**config.mk**
```make
export PLATFORM = ihp-sg13g2
export DESIGN_NAME = hbridge_gate_sequencer
export DESIGN_NICKNAME = d
export VERILOG_FILES = /design/src/rtl/hbridge_pkg.sv /design/src/rtl/shoot_through_check.sv /design/src/rtl/hbridge_gate_sequencer.sv
export SDC_FILE = /design/constraint.sdc
export NUM_CORES = 1
export LEC_CHECK = 0
export ABC_AREA = 1
export BUFFER_PORTS_ARGS = -buffer_cell sg13g2_buf_2
export CAP_MARGIN = 20
export CORE_UTILIZATION = 60
export CTS_BUF_LIST = sg13g2_buf_8
export DETAILED_ROUTE_END_ITERATION = 7
export PLACE_DENSITY = 0.84
export SLEW_MARGIN = 20
export SYNTH_ARGS = -nofsm -noshare
export SYNTH_HDL_FRONTEND = slang
export SYNTH_SLANG_ARGS = --single-unit
```
**constraint.sdc**
```tcl
create_clock -name i_clock -period 2.7 [get_ports i_clock]
set_input_delay 0.81 -clock i_clock [delete_from_list [all_inputs] [get_ports i_clock]]
set_output_delay 0.81 -clock i_clock [all_outputs]
set_load 0.1 [all_outputs]
```
**src/rtl/hbridge_pkg.sv**
```systemverilog
// Shared definitions for the H-bridge gate sequencer: state encodings, fixed gate
// patterns and MOSFET bit positions within the 4-bit gate vector.
package hbridge_pkg;

    typedef enum logic [2:0] {
        StIdle  = 3'b000,
        StBoot  = 3'b001,
        StForce = 3'b010,
        StRun   = 3'b011,
        StFault = 3'b100
    } hb_state_e;

    localparam logic [3:0] GATE_OFF    = 4'b0000;
    localparam logic [3:0] GATE_BOOT   = 4'b1100;
    localparam logic [3:0] GATE_SIGMA1 = 4'b1001;

    // Leg 1 = M1 (high) / M3 (low); leg 2 = M2 (high) / M4 (low).
    localparam int unsigned M1 = 0;
    localparam int unsigned M2 = 1;
    localparam int unsigned M3 = 2;
    localparam int unsigned M4 = 3;

endpackage

```
**src/rtl/shoot_through_check.sv**
```systemverilog
// Combinational shoot-through detector: flags a gate vector that turns on both
// switches of either leg and reports which leg(s) are affected.
module shoot_through_check
    import hbridge_pkg::*;
(
    input  logic [3:0] gate_i,
    output logic       illegal_o,
    output logic [1:0] leg_code_o
);

    logic leg1_short;
    logic leg2_short;

    assign leg1_short = gate_i[M1] & gate_i[M3];
    assign leg2_short = gate_i[M2] & gate_i[M4];

    assign leg_code_o = {leg2_short, leg1_short};
    assign illegal_o  = leg1_short | leg2_short;

endmodule

```
**src/rtl/hbridge_gate_sequencer.sv**
```systemverilog
// Start-up sequencer and registered shoot-through guard between the dead-time
// inserter and the H-bridge gate pins: IDLE -> BOOT -> FORCE -> RUN, latching FAULT.
module hbridge_gate_sequencer
    import hbridge_pkg::*;
#(
    parameter int unsigned BOOT_CYCLES  = 1000,
    parameter int unsigned FORCE_CYCLES = 1000,
    parameter int unsigned CNT_W        = 16
) (
    input  logic       i_clock,
    input  logic       i_RESET,
    input  logic       i_enable,
    input  logic [3:0] i_gate,
    input  logic       i_fault_clear,
    output logic [3:0] o_Q,
    output logic [2:0] o_state,
    output logic       o_fault,
    output logic [1:0] o_fault_code
);

    localparam logic [CNT_W-1:0] BootLast  = CNT_W'(BOOT_CYCLES - 1);
    localparam logic [CNT_W-1:0] ForceLast = CNT_W'(FORCE_CYCLES - 1);

    hb_state_e        state_q, state_d;
    logic [CNT_W-1:0] cnt_q, cnt_d, cnt_inc;
    logic [3:0]       q_q, q_d;
    logic             fault_q, fault_d;
    logic [1:0]       code_q, code_d;

    logic             gate_illegal;
    logic [1:0]       gate_leg_code;

    shoot_through_check u_shoot_through_check (
        .gate_i     (i_gate),
        .illegal_o  (gate_illegal),
        .leg_code_o (gate_leg_code)
    );

    // Saturate rather than wrap so a stuck phase can never alias a terminal count.
    assign cnt_inc = (cnt_q == {CNT_W{1'b1}}) ? cnt_q : cnt_q + 1'b1;

    always_comb begin
        state_d = state_q;
        cnt_d   = cnt_q;
        code_d  = code_q;

        unique case (state_q)
            StIdle: begin
                if (i_enable) begin
                    state_d = StBoot;
                    cnt_d   = '0;
                end
            end
            StBoot: begin
                if (!i_enable) begin
                    state_d = StIdle;
                    cnt_d   = '0;
                end else if (cnt_q == BootLast) begin
                    state_d = StForce;
                    cnt_d   = '0;
                end else begin
                    cnt_d = cnt_inc;
                end
            end
            StForce: begin
                if (!i_enable) begin
                    state_d = StIdle;
                    cnt_d   = '0;
                end else if (cnt_q == ForceLast) begin
                    state_d = StRun;
                    cnt_d   = '0;
                end else begin
                    cnt_d = cnt_inc;
                end
            end
            StRun: begin
                // A shoot-through request outranks a simultaneous disable.
                if (gate_illegal) begin
                    state_d = StFault;
                    code_d  = gate_leg_code;
                end else if (!i_enable) begin
                    state_d = StIdle;
                end
                cnt_d = '0;
            end
            StFault: begin
                if (i_fault_clear && !i_enable) begin
                    state_d = StIdle;
                    code_d  = 2'b00;
                end
                cnt_d = '0;
            end
            default: begin
                state_d = StIdle;
                cnt_d   = '0;
                code_d  = 2'b00;
            end
        endcase

        fault_d = (state_d == StFault);

        // Drive pattern follows the state being entered so o_Q stays fully registered.
        unique case (state_d)
            StBoot:  q_d = GATE_BOOT;
            StForce: q_d = GATE_SIGMA1;
            StRun:   q_d = gate_illegal ? GATE_OFF : i_gate;
            default: q_d = GATE_OFF;
        endcase
    end

    always_ff @(posedge i_clock or negedge i_RESET) begin
        if (!i_RESET) begin
            state_q <= StIdle;
            cnt_q   <= '0;
            q_q     <= GATE_OFF;
            fault_q <= 1'b0;
            code_q  <= 2'b00;
        end else begin
            state_q <= state_d;
            cnt_q   <= cnt_d;
            q_q     <= q_d;
            fault_q <= fault_d;
            code_q  <= code_d;
        end
    end

    assign o_Q          = q_q;
    assign o_state      = state_q;
    assign o_fault      = fault_q;
    assign o_fault_code = code_q;

endmodule

```
Word level (Yosys, flattened, before mapping) --
Cells that the tools add are included.
Word-level totals: register bits after elaboration 26, bits of input ports 8, output and inout bits 10, word-level logic and storage cells 50
Cells by class: $add $sub $neg 1, equal/unequal tests 14, multiplexer cells 19, bitwise operators 4, reductions and logical operators 7
Operators with widths (number):
- $mux 16 | 4
- $pmux 16 s2 | 1
- $mux 3 | 8
- $add 16x1->16 const B | 1
- $eq 16x10->1 const B | 1
- $eq 16x16->1 const B | 1
- $pmux 3 s5 | 1
- $eq 3x2->1 const B | 4
- $pmux 4 s3 | 1
- $eq 3x1->1 const B | 2
- $eq 3x3->1 const B | 2
- $ne 2x2->1 const B | 3
- $pmux 2 s3 | 1
- $mux 2 | 2
- $mux 4 | 1
- $ne 4x3->1 const B | 1
- $logic_not 3->1 | 1
- $reduce_and 3->1 | 1
- $reduce_or 3->1 | 1
- $and 1x1->1 | 2
- $reduce_and 2->1 | 1
- $reduce_or 2->1 | 1
- $logic_and 1x1->1 | 1
- $logic_not 1->1 | 1
- 2 further kinds | 2

Longest topological paths before layout --
Gate-level depths: netlist (run 1).
depth in word-level cells 6, depth in mapped cells 12, gate-level depth less buffers 12

Modules after synthesis --
A second synthesis (run 1) with hierarchy kept.
Unflattened totals: cells, all modules 181, area, all modules 2453.0 um2
By module, submodules not included:
- hbridge_gate_sequencer | times used 1, cells an instance 174, area each 2398.5 um2
- shoot_through_check | times used 1, cells an instance 7, area each 54.4 um2

Worst setup path after synthesis (run 1) --
No wires, ideal clock.
path type input -> register, start input port i_enable, end register cnt_q[1], library setup time 0.120 ns, arrival 1.751 ns, slack 0.829 ns, cell stages on the path 11, cells stage by stage inv_1 > nor2_1 > nand2_1 > nor2_1 > inv_1 > nor2_1 > nand3_1 > nand2_2 > buf_8 > nand2_1 > nand2_1
On the way: word-level cells in the longest chain between the ends 2, elaborated cells on any way between the ends 5, those cells by class 2 x eq/ne; 2 x mux; 1 x reduce/logical
RTL lines:
- from (decl) | RTL line hbridge_gate_sequencer.sv:12 | input logic i_enable,
- $ne 4x3->1 (no source line), or another cell as far along
- $reduce_and 2->1 (no source line) / $pmux 16 s2 (equally long branches)
- to (signal assigned) | RTL line hbridge_gate_sequencer.sv:120 | cnt_q <= cnt_d;
- to (decl) | RTL line hbridge_gate_sequencer.sv:25 | logic [CNT_W-1:0] cnt_q, cnt_d, cnt_inc;
Several ways; a longest one is shown, not always the timed one. A chain may end at the register's enable or synchronous reset.

Worst setup path in the final report (run 1) --
start input port i_enable, end register cnt_q[7]
Same word-level chain as after synthesis.

==> results of run 1 <==
## kinds of logic after synthesis
family                 Yosys count
AO/OA/AOI/OAI                   12
flip-flops                      25
AND/OR/NAND/NOR                114
buffers and inverters           38
## area by class of cell
class                   instances  area [sq um]
clock buffers                   5           118
inverters                      36           196
fillers                       191          1090
clock inverters                 3          16.3
flip-flops and latches         25          1220
multi-input cells             126          1050
repair buffers                 22           191
## cell usage after synthesis, drive strengths merged
cell type / number / area (sq um)
nand2b: 4 / 36.3
nand2: 65 / 483
nand4: 4 / 43.5
dfrbpq: 25 / 1220
nor2: 11 / 79.8
a22oi: 2 / 21.7
buf: 2 / 30.8
nor2b: 1 / 9.07
o21ai: 3 / 27.2
nor4: 2 / 21.8
inv: 36 / 196
nand3: 20 / 181
a21oi: 7 / 63.5
nor3: 7 / 85.3
## stage by stage
| stage | total power, mW | worst slack (ns) |
|---|---|---|
| after floorplan | 0.528 | 0.829 |
| after global placement | 0.540 | 0.742 |
| after detailed placement | 0.542 | 0.654 |
| after CTS | 0.772 | 0.805 |
| after global routing | 0.787 | 0.656 |
| final | 0.767 | 0.789 |
## power by group through the flow
stage	combinational (mW)	clock, mW	sequential, mW
2_1_floorplan	0.0134	0	0.514
3_3_place_gp	0.0338	0	0.506
3_5_place_dp	0.0351	0	0.507
4_1_cts	0.0352	0.234	0.502
5_1_grt	0.0384	0.246	0.502
6_report	0.0352	0.229	0.502
## per-layer routing
metal   track usage [%]  vias to the layer above
Metal1                -                      663
Metal2             16.7                      513
Metal3             8.56                       61
Metal4            0.501                        0
Metal5                0                        -
## worst register-to-register path, stage delays in order, from the launching register on
cell and delay [ns]:
dfrbpq_1 0.21, nand2_2 0.10, nor3_2 0.10, nand4_1 0.25, nor3_2 0.16, nand3_1 0.22
nor3_2 0.16, nand3_1 0.12, nand2_2 0.10, buf_1 0.19, nand2_1 0.08, nand2_1 0.05
## state kept, by name (all words and copies together), names as in the netlist
| register | flops |
|---|---|
| cnt_q | 16 |
| o_Q | 4 |
| o_fault_code | 2 |
| o_state | 2 |
| o_fault | 1 |
## placed cells by master (no fill, tap or decap), types with 3 or more instances in the layout
cell / synthesis / routed
o21ai_1: 3 / 3
dfrbpq_1: 25 / 25
a21oi_1: 7 / 7
nand3_1: 20 / 20
nand4_1: 4 / 4
nor2_1: 11 / 11
nor3_1: 4 / 4
buf_8: 1 / 5
inv_1: 36 / 39
nand2_1: 62 / 62
buf_2: 0 / 17
nand2b_1: 4 / 4
nand2_2: 3 / 3
buf_1: 1 / 5
nor3_2: 3 / 3
## path summary, 6_finish.rpt
path                       startpoint        end  slack (ns)  cells after the start
max in group asynchronous     i_RESET   cnt_q[0]        1.51                      2
min reg2reg                 cnt_q[12]  cnt_q[12]        0.29                      2
min                         cnt_q[12]  cnt_q[12]        0.29                      2
max                          i_enable   cnt_q[7]        0.79                     12
min in group asynchronous     i_RESET   cnt_q[5]        0.90                      1
max reg2reg                  cnt_q[0]   cnt_q[7]        0.86                     11
==> summary.txt, run 1 <==
Route
  – Final ANT Viol Nets: 0
  – Total Wirelength: 4.20 mm
  – First-pass DRT Iterations: 4
  – DR top layer: Metal4
  – Wire length per cell: 19.4 microns
  – Post-route DRC: 0
  – Metal4 WL post-DR: 335 microns
  – Metal2 WL: between 2 and 2.5 mm
  – Metal3 WL post-DR: 1.63 mm
  – Detailed Route Iter0 Violations: ~130
  – Via count: around 1200
  – DR vias/cell: 5.70

Floorplanning
  – Core box area: 0.00389 sq mm
  – Die area: between 0.009 and 0.01 sq mm
  – Total I/O pin count: 18
  – Die W: 99.6 microns
  – DIE HEIGHT: 99.6 microns
  – Row Count: 16
  – Tapcells inserted: 0
  – Starting density of the core: between 60 and 70%

Finish
  – Non-Filler Instances: roughly 220
  – Ratio of cells with drive above 1 in the final layout: between 10% and 20%
  – Finished Cell Area: around 0.0028 sq mm
  – Inserted Diodes: 0
  – Area delta synth->final: 11.7%
  – Fin util: a little under three quarters
  – Final #Nets: 224

Clock network
  – Clk sink count: 25
  – Post-CTS Hold Fix Bufs: 0
  – Postcts setup bufs: 0
  – Skew-Pair Late Insertion Delay: 0.14 ns
  – H-tree depth: 2
  – Clk slew on worst S/H paths: 0.03 ns
  – Max clock buf depth: 2
  – Number of buffers created by CTS: 5
  – Root Driver: buf_8
  – Cts repair resizes: 0
  – CTS tree: done

STA
  – Fin. max-slew vios: 0
  – Max Clock Skew: 0.00338 ns
  – Post-layout min period: roughly 1.9 ns
  – Fmax: roughly 0.52 GHz
  – TNS Setup: 0 ns
  – WHS: approximately 0.29 ns
  – Worst slew margin: 88.7%
  – Final count of negative-setup-slack endpoints: 0
  – Pins over their fanout limit: 0
  – Worst-Margin Slew: 0.284 ns
  – Final period utilization: 70.8%
  – Fin. Hold Viols: 0
  – RSZ-0062 raised after global routing: no

Global routing
  – Gr ovfl total: 0
  – Global-route wire length before repair: between 6 and 7 mm
  – Antenna violations before repair: 0
  – Vias in the first global route: 1108
  – Largest net degree at the start of global routing: 9
  – Gr usage total: 6.16%

Pwr
  – Cell Pwr Density: 274 mW/mm^2
  – NetSw: 0.118 mW
  – Combinational Power Share: 4.6%
  – Max rail drop VDD: 1.95 mV
  – Leakage: about 80 nW
  – Sequential power share: between 60 and 70%
  – Int Power: ~0.65 mW
  – Clock power frac: 29.9%
  – Sw frac: 15.3%

Worst setup path
  – Crit path required time: 2.72 ns
  – Crit path cell chain: buf_2 -> inv_1 -> nor2_1 -> nand2_1 -> nor2_1 -> inv_1 -> nor2_1 -> nand3_1 -> nand2_2 -> buf_1 -> nand2_1 -> nand2_1
  – CP Capture Type: flop
  – Type of origin of the critical path: primary input
  – Delay of the slowest critical-path stage: between 0.15 and 0.2 ns
  – Bufs and invs on worst path: 4
  – Max FO, Critical Path: 8
  – Slowest stage cell, crit path: buf_1
  – Critical path's top delay family: simple AND/OR/NAND/NOR gates
  – Critical Setup Path Class: in2reg
  – Worst Path Arrival: 1.93 ns

Min path
  – Hold crit path type: reg2reg

Synthesis
  – Multiplexer area fraction after synthesis: 0%
  – Simple-gate portion of the synthesized area: around 38%
  – Xor/xnor share of the synthesized area: 0%
  – Mapped Area: 0.00250 sq mm
  – Netlist cell types: 17
  – Synth warn: 1
  – Avg Inst Size Synth: around 13 sq um
  – Compound-gate portion of the synthesized area: 4.49%
  – Register bit total from synthesis: 25
  – Largest family of logic cells by synthesized area: simple AND/OR/NAND/NOR gates
  – Syn Nets: 197
  – Post-Synthesis Cells: 189
  – Sequential-to-total area share from yosys stat: 48.9%

Place
  – Dpl hpwl: 3.42 mm
  – Post-DP Area: 0.00266 sq mm
  – I/O Buffers: 17
  – Post-Place Cells: 209
  – GPL Wtd Cong: 0.450

Run status
  – Run status: completed

Run
  – Max cap viols: 0
Note: power is estimated with default switching activity, not from simulation.
==> run 2, diff against run 1 <==
--- a/config.mk
+++ b/config.mk
@@ -8,10 +8,11 @@
 export ABC_AREA = 1
 export BUFFER_PORTS_ARGS = -buffer_cell sg13g2_buf_2
 export CAP_MARGIN = 20
-export CORE_UTILIZATION = 60
+export CORE_ASPECT_RATIO = 0.9
+export CORE_UTILIZATION = 53
 export CTS_BUF_LIST = sg13g2_buf_8
 export DETAILED_ROUTE_END_ITERATION = 7
-export PLACE_DENSITY = 0.84
+export PLACE_DENSITY = 0.79
 export SLEW_MARGIN = 20
 export SYNTH_ARGS = -nofsm -noshare
 export SYNTH_HDL_FRONTEND = slang
==> constraint.sdc (replaced) <==
create_clock -name i_clock -period 1.63 [get_ports i_clock]
set_input_delay 0.489 -clock i_clock [delete_from_list [all_inputs] [get_ports i_clock]]
set_output_delay 0.489 -clock i_clock [all_outputs]
set_load 0.1 [all_outputs]
==> summary.txt, run 2 (synthesis gave the netlist of run 1 again) <==
Pwr
  – Max rail drop VDD: 4.61 mV
  – Clock power frac: a little under a third
  – Cell Pwr Density: 443 mW/mm^2
  – Int Power: 1.08 mW
  – Sequential power share: 64.8%
  – Leakage: 102 nW
  – NetSw: 0.205 mW
  – Pwr Total: 1.29 mW
  – Combinational Power Share: 5.0%
  – Sw frac: between 10% and 20%

Place
  – I/O Buffers: 17
  – Dpl hpwl: about 3.3 mm
  – Post-DP Area: 0.00272 sq mm
  – Post-Place Cells: 215
  – GPL Wtd Cong: about 0.45

Global routing
  – Gr ovfl total: 0
  – Vias in the first global route: approximately 1300
  – Gr usage total: 6.04%
  – Largest net degree at the start of global routing: 9
  – Antenna violations before repair: 0
  – Global-route wire length before repair: 7.06 mm

Finish
  – Max FFs per register: 16
  – Area delta synth->final: 15.9%
  – Non-Filler Instances: ~230
  – Ratio of cells with drive above 1 in the final layout: 14.9%
  – Commonest non-fill, non-tap cells in the layout: 62 x nand2_1, 38 x inv_1, 23 x dfrbpq_1
  – Reg area: 0.00123 sq mm
  – Most common cell after layout, fill and taps aside: nand2_1
  – Fillers: 233
  – Multi-input gate area: 0.00105 sq mm
  – Final #Nets: ~240
  – Finished Cell Area: slightly below 0.003 sq mm
  – Top reg by flops: cnt_q
  – Inserted Diodes: 0

Worst setup path
  – Delay of the slowest critical-path stage: ~0.2 ns
  – Worst Path Arrival: 1.58 ns
  – Type of origin of the critical path: flop
  – Reg2reg path depth: 11
  – Reg2Reg Capture Point: cnt_q[8]
  – Reg2Reg Setup Slack: 0.08 ns
  – Crit path cell chain: nand2_2 -> nor3_2 -> nand4_1 -> nor3_2 -> nand3_1 -> nor3_2 -> nand3_1 -> nand2_2 -> buf_2 -> nand2_1 -> nand2_1
  – Crit path required time: around 1.7 ns
  – Reg-to-Reg Start: cnt_q[0]
  – Cell mode on critical path: nor3_2
  – Slowest stage cell, crit path: dfrbpq_2
  – Critical Setup Path Class: reg2reg
  – Bufs and invs on worst path: 1
  – CP Capture Type: flop
  – Max FO, Critical Path: 4
  – Critical path's top delay family: simple AND/OR/NAND/NOR gates

STA
  – Final period utilization: 95.2%
  – WHS: 0.286 ns
  – Worst slew margin: 89.7%
  – TNS Setup: 0 ns
  – Post-layout min period: 1.55 ns
  – Fin. Hold Viols: 0
  – Worst-Margin Slew: approximately 0.26 ns
  – RSZ-0062 raised after global routing: yes
  – Fin. max-slew vios: 0
  – Max Clock Skew: 0.00320 ns
  – Pins over their fanout limit: 0
  – Fmax: 0.645 GHz
  – Final count of negative-setup-slack endpoints: 0

Clock network
  – Clk slew on worst S/H paths: 0.03 ns
  – Skew-Pair Late Insertion Delay: 0.15 ns
  – Clk sink count: 25
  – CTS tree: done
  – Root Driver: buf_8
  – Max clock buf depth: 2
  – H-tree depth: 2
  – Post-CTS Hold Fix Bufs: 0
  – Number of buffers created by CTS: 5

Route
  – Total Wirelength: 4.33 mm
  – DR top layer: Metal4
  – Detailed Route Iter0 Violations: 77
  – DR vias/cell: 5.63
  – Wire length per cell: 19.0 microns
  – Metal3 WL post-DR: around 1.8 mm
  – Final ANT Viol Nets: 0
  – Metal4 WL post-DR: 151 microns
  – Metal2 WL: approximately 2.4 mm
  – First-pass DRT Iterations: 4
  – Via count: 1283
  – Post-route DRC: 0

Floorplanning
  – Starting density of the core: 57.5%
  – Row Count: 16
  – Core box area: between 0.004 and 0.005 sq mm
  – Tapcells inserted: 0
  – Die W: 107 microns
  – DIE HEIGHT: ~100 microns
  – Die area: 0.0108 sq mm
  – Total I/O pin count: 18

Min path
  – Hold Path Depth: 2
  – Min-Delay Endpoint: cnt_q[12]
  – Hold crit path type: reg2reg
  – Min-delay src: cnt_q[12]

Run
  – Max cap viols: 0

Run status
  – Run status: completed
run 2: power groups by stage:
stage          clock network, mW  registers, mW  logic, mW
3_3_place_gp                   0          0.839     0.0604
2_1_floorplan                  0          0.852     0.0221
5_1_grt                    0.417          0.833     0.0709
3_5_place_dp                   0          0.839     0.0621
6_report                   0.388          0.833     0.0644
4_1_cts                    0.396          0.831     0.0624
run 2: per-stage QoR:
step | worst slack [ns] | util (%)
after CTS | 0.143 | 65.6
after global routing | -0.0294 | 66.7
after global placement | 0.174 | 62.5
after detailed placement | 0.0987 | 62.5
final | 0.0785 | 66.7
after floorplan | 0.0803 | -
run 2: how the worst max path moves through the flow:
stage	cells past startpoint	slack, ns	end	from
floorplan	11	0.08	cnt_q[1]	i_enable
global placement	10	0.17	cnt_q[8]	i_enable
detailed placement	10	0.1	cnt_q[9]	i_enable
CTS	11	0.14	cnt_q[1]	cnt_q[3]
global route	11	-0.03	cnt_q[8]	cnt_q[0]
finish	11	0.08	cnt_q[8]	cnt_q[0]
run 2: routing by layer:
| metal | up-vias | GRT usage, % |
|---|---|---|
| Metal1 | 690 | - |
| Metal2 | 562 | 15.2 |
| Metal3 | 31 | 9.66 |
| Metal5 | - | 0 |
| Metal4 | 0 | 0 |
run 2: area by class of cell:
cell class,count,share of cell area [%]
clock inverters,3,0.563
repair buffers,33,10.0
flip-flops and latches,25,42.3
clock buffers,5,4.06
inverters,36,6.81
multi-input cells,126,36.2
run 2: worst min-delay path, cell delays in order (launching register included):
cell      delay, ns
dfrbpq_1       0.18
nand2_1        0.04
nand2_1        0.04
run 2: what timing repair did:
item,in CTS,in global routing
setup buffers,0,5
setup endpoints to repair,0,8
resized for setup,0,3
==> run 3, diff against run 2 <==
--- a/config.mk
+++ b/config.mk
@@ -6,13 +6,13 @@
 export NUM_CORES = 1
 export LEC_CHECK = 0
 export ABC_AREA = 1
-export BUFFER_PORTS_ARGS = -buffer_cell sg13g2_buf_2
 export CAP_MARGIN = 20
 export CORE_ASPECT_RATIO = 0.9
-export CORE_UTILIZATION = 53
+export CORE_UTILIZATION = 57
 export CTS_BUF_LIST = sg13g2_buf_8
 export DETAILED_ROUTE_END_ITERATION = 7
-export PLACE_DENSITY = 0.79
+export DONT_BUFFER_PORTS = 1
+export PLACE_DENSITY = 0.87
 export SLEW_MARGIN = 20
 export SYNTH_ARGS = -nofsm -noshare
 export SYNTH_HDL_FRONTEND = slang
==> summary.txt, run 3 (synthesis gave the netlist of run 1 again) <==
Run status
  – Run status: completed

Finish
  – Commonest non-fill, non-tap cells in the layout: 62 x nand2_1, 38 x inv_1, 25 x dfrbpq_1
  – Area delta synth->final: 8.99%
  – Max FFs per register: 16
  – Fillers: 216
  – Most common cell after layout, fill and taps aside: nand2_1
  – Fin util: 64.8%
  – Finished Cell Area: ~0.0027 sq mm
  – Ratio of cells with drive above 1 in the final layout: 6.70%
  – Final #Nets: 216
  – Inserted Diodes: 0
  – Top reg by flops: cnt_q

Worst setup path
  – Crit path to: cnt_q[5]
  – Max FO, Critical Path: 6
  – Worst Path Arrival: 1.54 ns
  – Reg-to-Reg Start: cnt_q[1]
  – Reg2Reg Capture Point: cnt_q[5]
  – Delay of the slowest critical-path stage: 0.21 ns
  – Critical Setup Path Class: reg2reg
  – Reg2Reg Setup Slack: 0.11 ns
  – Cell mode on critical path: nor3_2
  – Worst Setup SP: cnt_q[1]
  – Slowest stage cell, crit path: dfrbpq_1
  – Reg2reg path depth: 11
  – Crit path cell chain: nand2_2 -> nor3_2 -> nand4_1 -> nor3_2 -> nand3_1 -> nor3_2 -> nand3_1 -> nand2_2 -> buf_1 -> nand2_1 -> nand2_1
  – CP Capture Type: flop
  – Type of origin of the critical path: flop
  – Crit path required time: 1.65 ns

STA
  – Setup ws final: between 0.1 and 0.15 ns
  – Pins over their fanout limit: 0
  – Worst slew margin: 82.0%
  – Final period utilization: 93.1%
  – Final count of negative-setup-slack endpoints: 0
  – Max Clock Skew: 0.00338 ns
  – WHS: 0.295 ns
  – Worst-Margin Slew: 0.452 ns
  – Fmax: 0.659 GHz
  – Post-layout min period: between 1.5 and 2 ns
  – TNS Setup: 0 ns
  – Fin. max-slew vios: 0
  – Fin. Hold Viols: 0

Clock network
  – Root Driver: buf_8
  – Post-CTS Hold Fix Bufs: 0
  – Clk sink count: 25
  – Clk slew on worst S/H paths: 0.03 ns
  – Max clock buf depth: 2
  – H-tree depth: 2
  – CTS tree: done
  – Number of buffers created by CTS: 5
  – Skew-Pair Late Insertion Delay: 0.14 ns

Run
  – Max cap viols: 0

Global routing
  – Grt Metal4 use: 0.0963%
  – Largest net degree at the start of global routing: 26
  – GR Util Metal3: 9.46%
  – Global-route wire length before repair: 6.91 mm
  – Gr busiest metal: Metal2
  – Gr ovfl total: 0
  – Antenna violations before repair: 0
  – Vias in the first global route: 1271
  – Metal2 Use GR: 15.4%
  – Gr usage total: under 10%

Floorplanning
  – DIE HEIGHT: 97.9 microns
  – Total I/O pin count: 18
  – Die W: between 100 and 150 microns
  – Starting density of the core: 59.5%
  – Tapcells inserted: 0
  – Core box area: between 0.004 and 0.005 sq mm
  – Row Count: 16
  – Die area: 0.0103 sq mm

Route
  – Final ANT Viol Nets: 0
  – DR vias/cell: roughly 6.0
  – Total Wirelength: 4.20 mm
  – Via count: 1255
  – Detailed Route Iter0 Violations: 92
  – Post-route DRC: 0
  – Wire length per cell: ~20 microns
  – First-pass DRT Iterations: 4

Pwr
  – Max rail drop VDD: 3.67 mV
  – Leakage: 105 nW
  – Cell Pwr Density: 463 mW/mm^2

Place
  – GPL Wtd Cong: 0.458
  – Setup Slack @ Placement: 0.0939 ns
  – Dpl hpwl: 3.21 mm
  – Post-DP Area: 0.00255 sq mm
  – I/O Buffers: 0

Min path
  – Hold crit path type: reg2reg
  – Hold Path Depth: 2
==> run 3: critical path, delay by kind of cell (launching register included) <==
family | cells | cell delay [ns]
simple gates | 10 | 1.09
buf+inv | 1 | 0.11
flops | 1 | 0.21
==> run 3: cell type report <==
type                       count  area [sq um]  share of cell area, %
clock buffer                   5           118                   4.32
clock inverter                 3          16.3                  0.598
inverter                      36           198                   7.25
multi-input combinational    126          1050                   38.6
sequential                    25          1220                   44.9
timing repair buffer          14           120                   4.39
==> run 3: worst min-delay path by stage <==
stage,start,endpoint,slack [ns]
final,cnt_q[2],cnt_q[2],0.29
after global routing,cnt_q[2],cnt_q[2],0.31
after CTS,cnt_q[13],cnt_q[13],0.29
after detailed placement,cnt_q[13],cnt_q[13],0.29
after global placement,cnt_q[2],cnt_q[2],0.28
after floorplan,cnt_q[12],cnt_q[12],0.26
==> run 3: timing repair <==
item | 4_1_cts | 5_1_grt
resized for setup | 0 | 1
endpoints found under the setup margin | 0 | 9
setup buffers | 0 | 6
==> run 3: metrics by stage <==
stage / std cells / power, mW
2_1_floorplan: 189 / 0.874
4_1_cts: 203 / 1.27
3_3_place_gp: 195 / 0.880
5_1_grt: 209 / 1.30
6_report: 209 / 1.26
3_5_place_dp: 195 / 0.883
==> run 3: metal layers <==
layer,vias to the layer above,wire (microns)
Metal5,-,11
Metal3,42,1690
Metal4,2,186
Metal2,564,2310
Metal1,647,-
==> run 3: power by group <==
group / switching, mW / internal [mW]
registers: 0.0124 / 0.829
logic: 0.0248 / 0.0116
clock network: 0.153 / 0.232
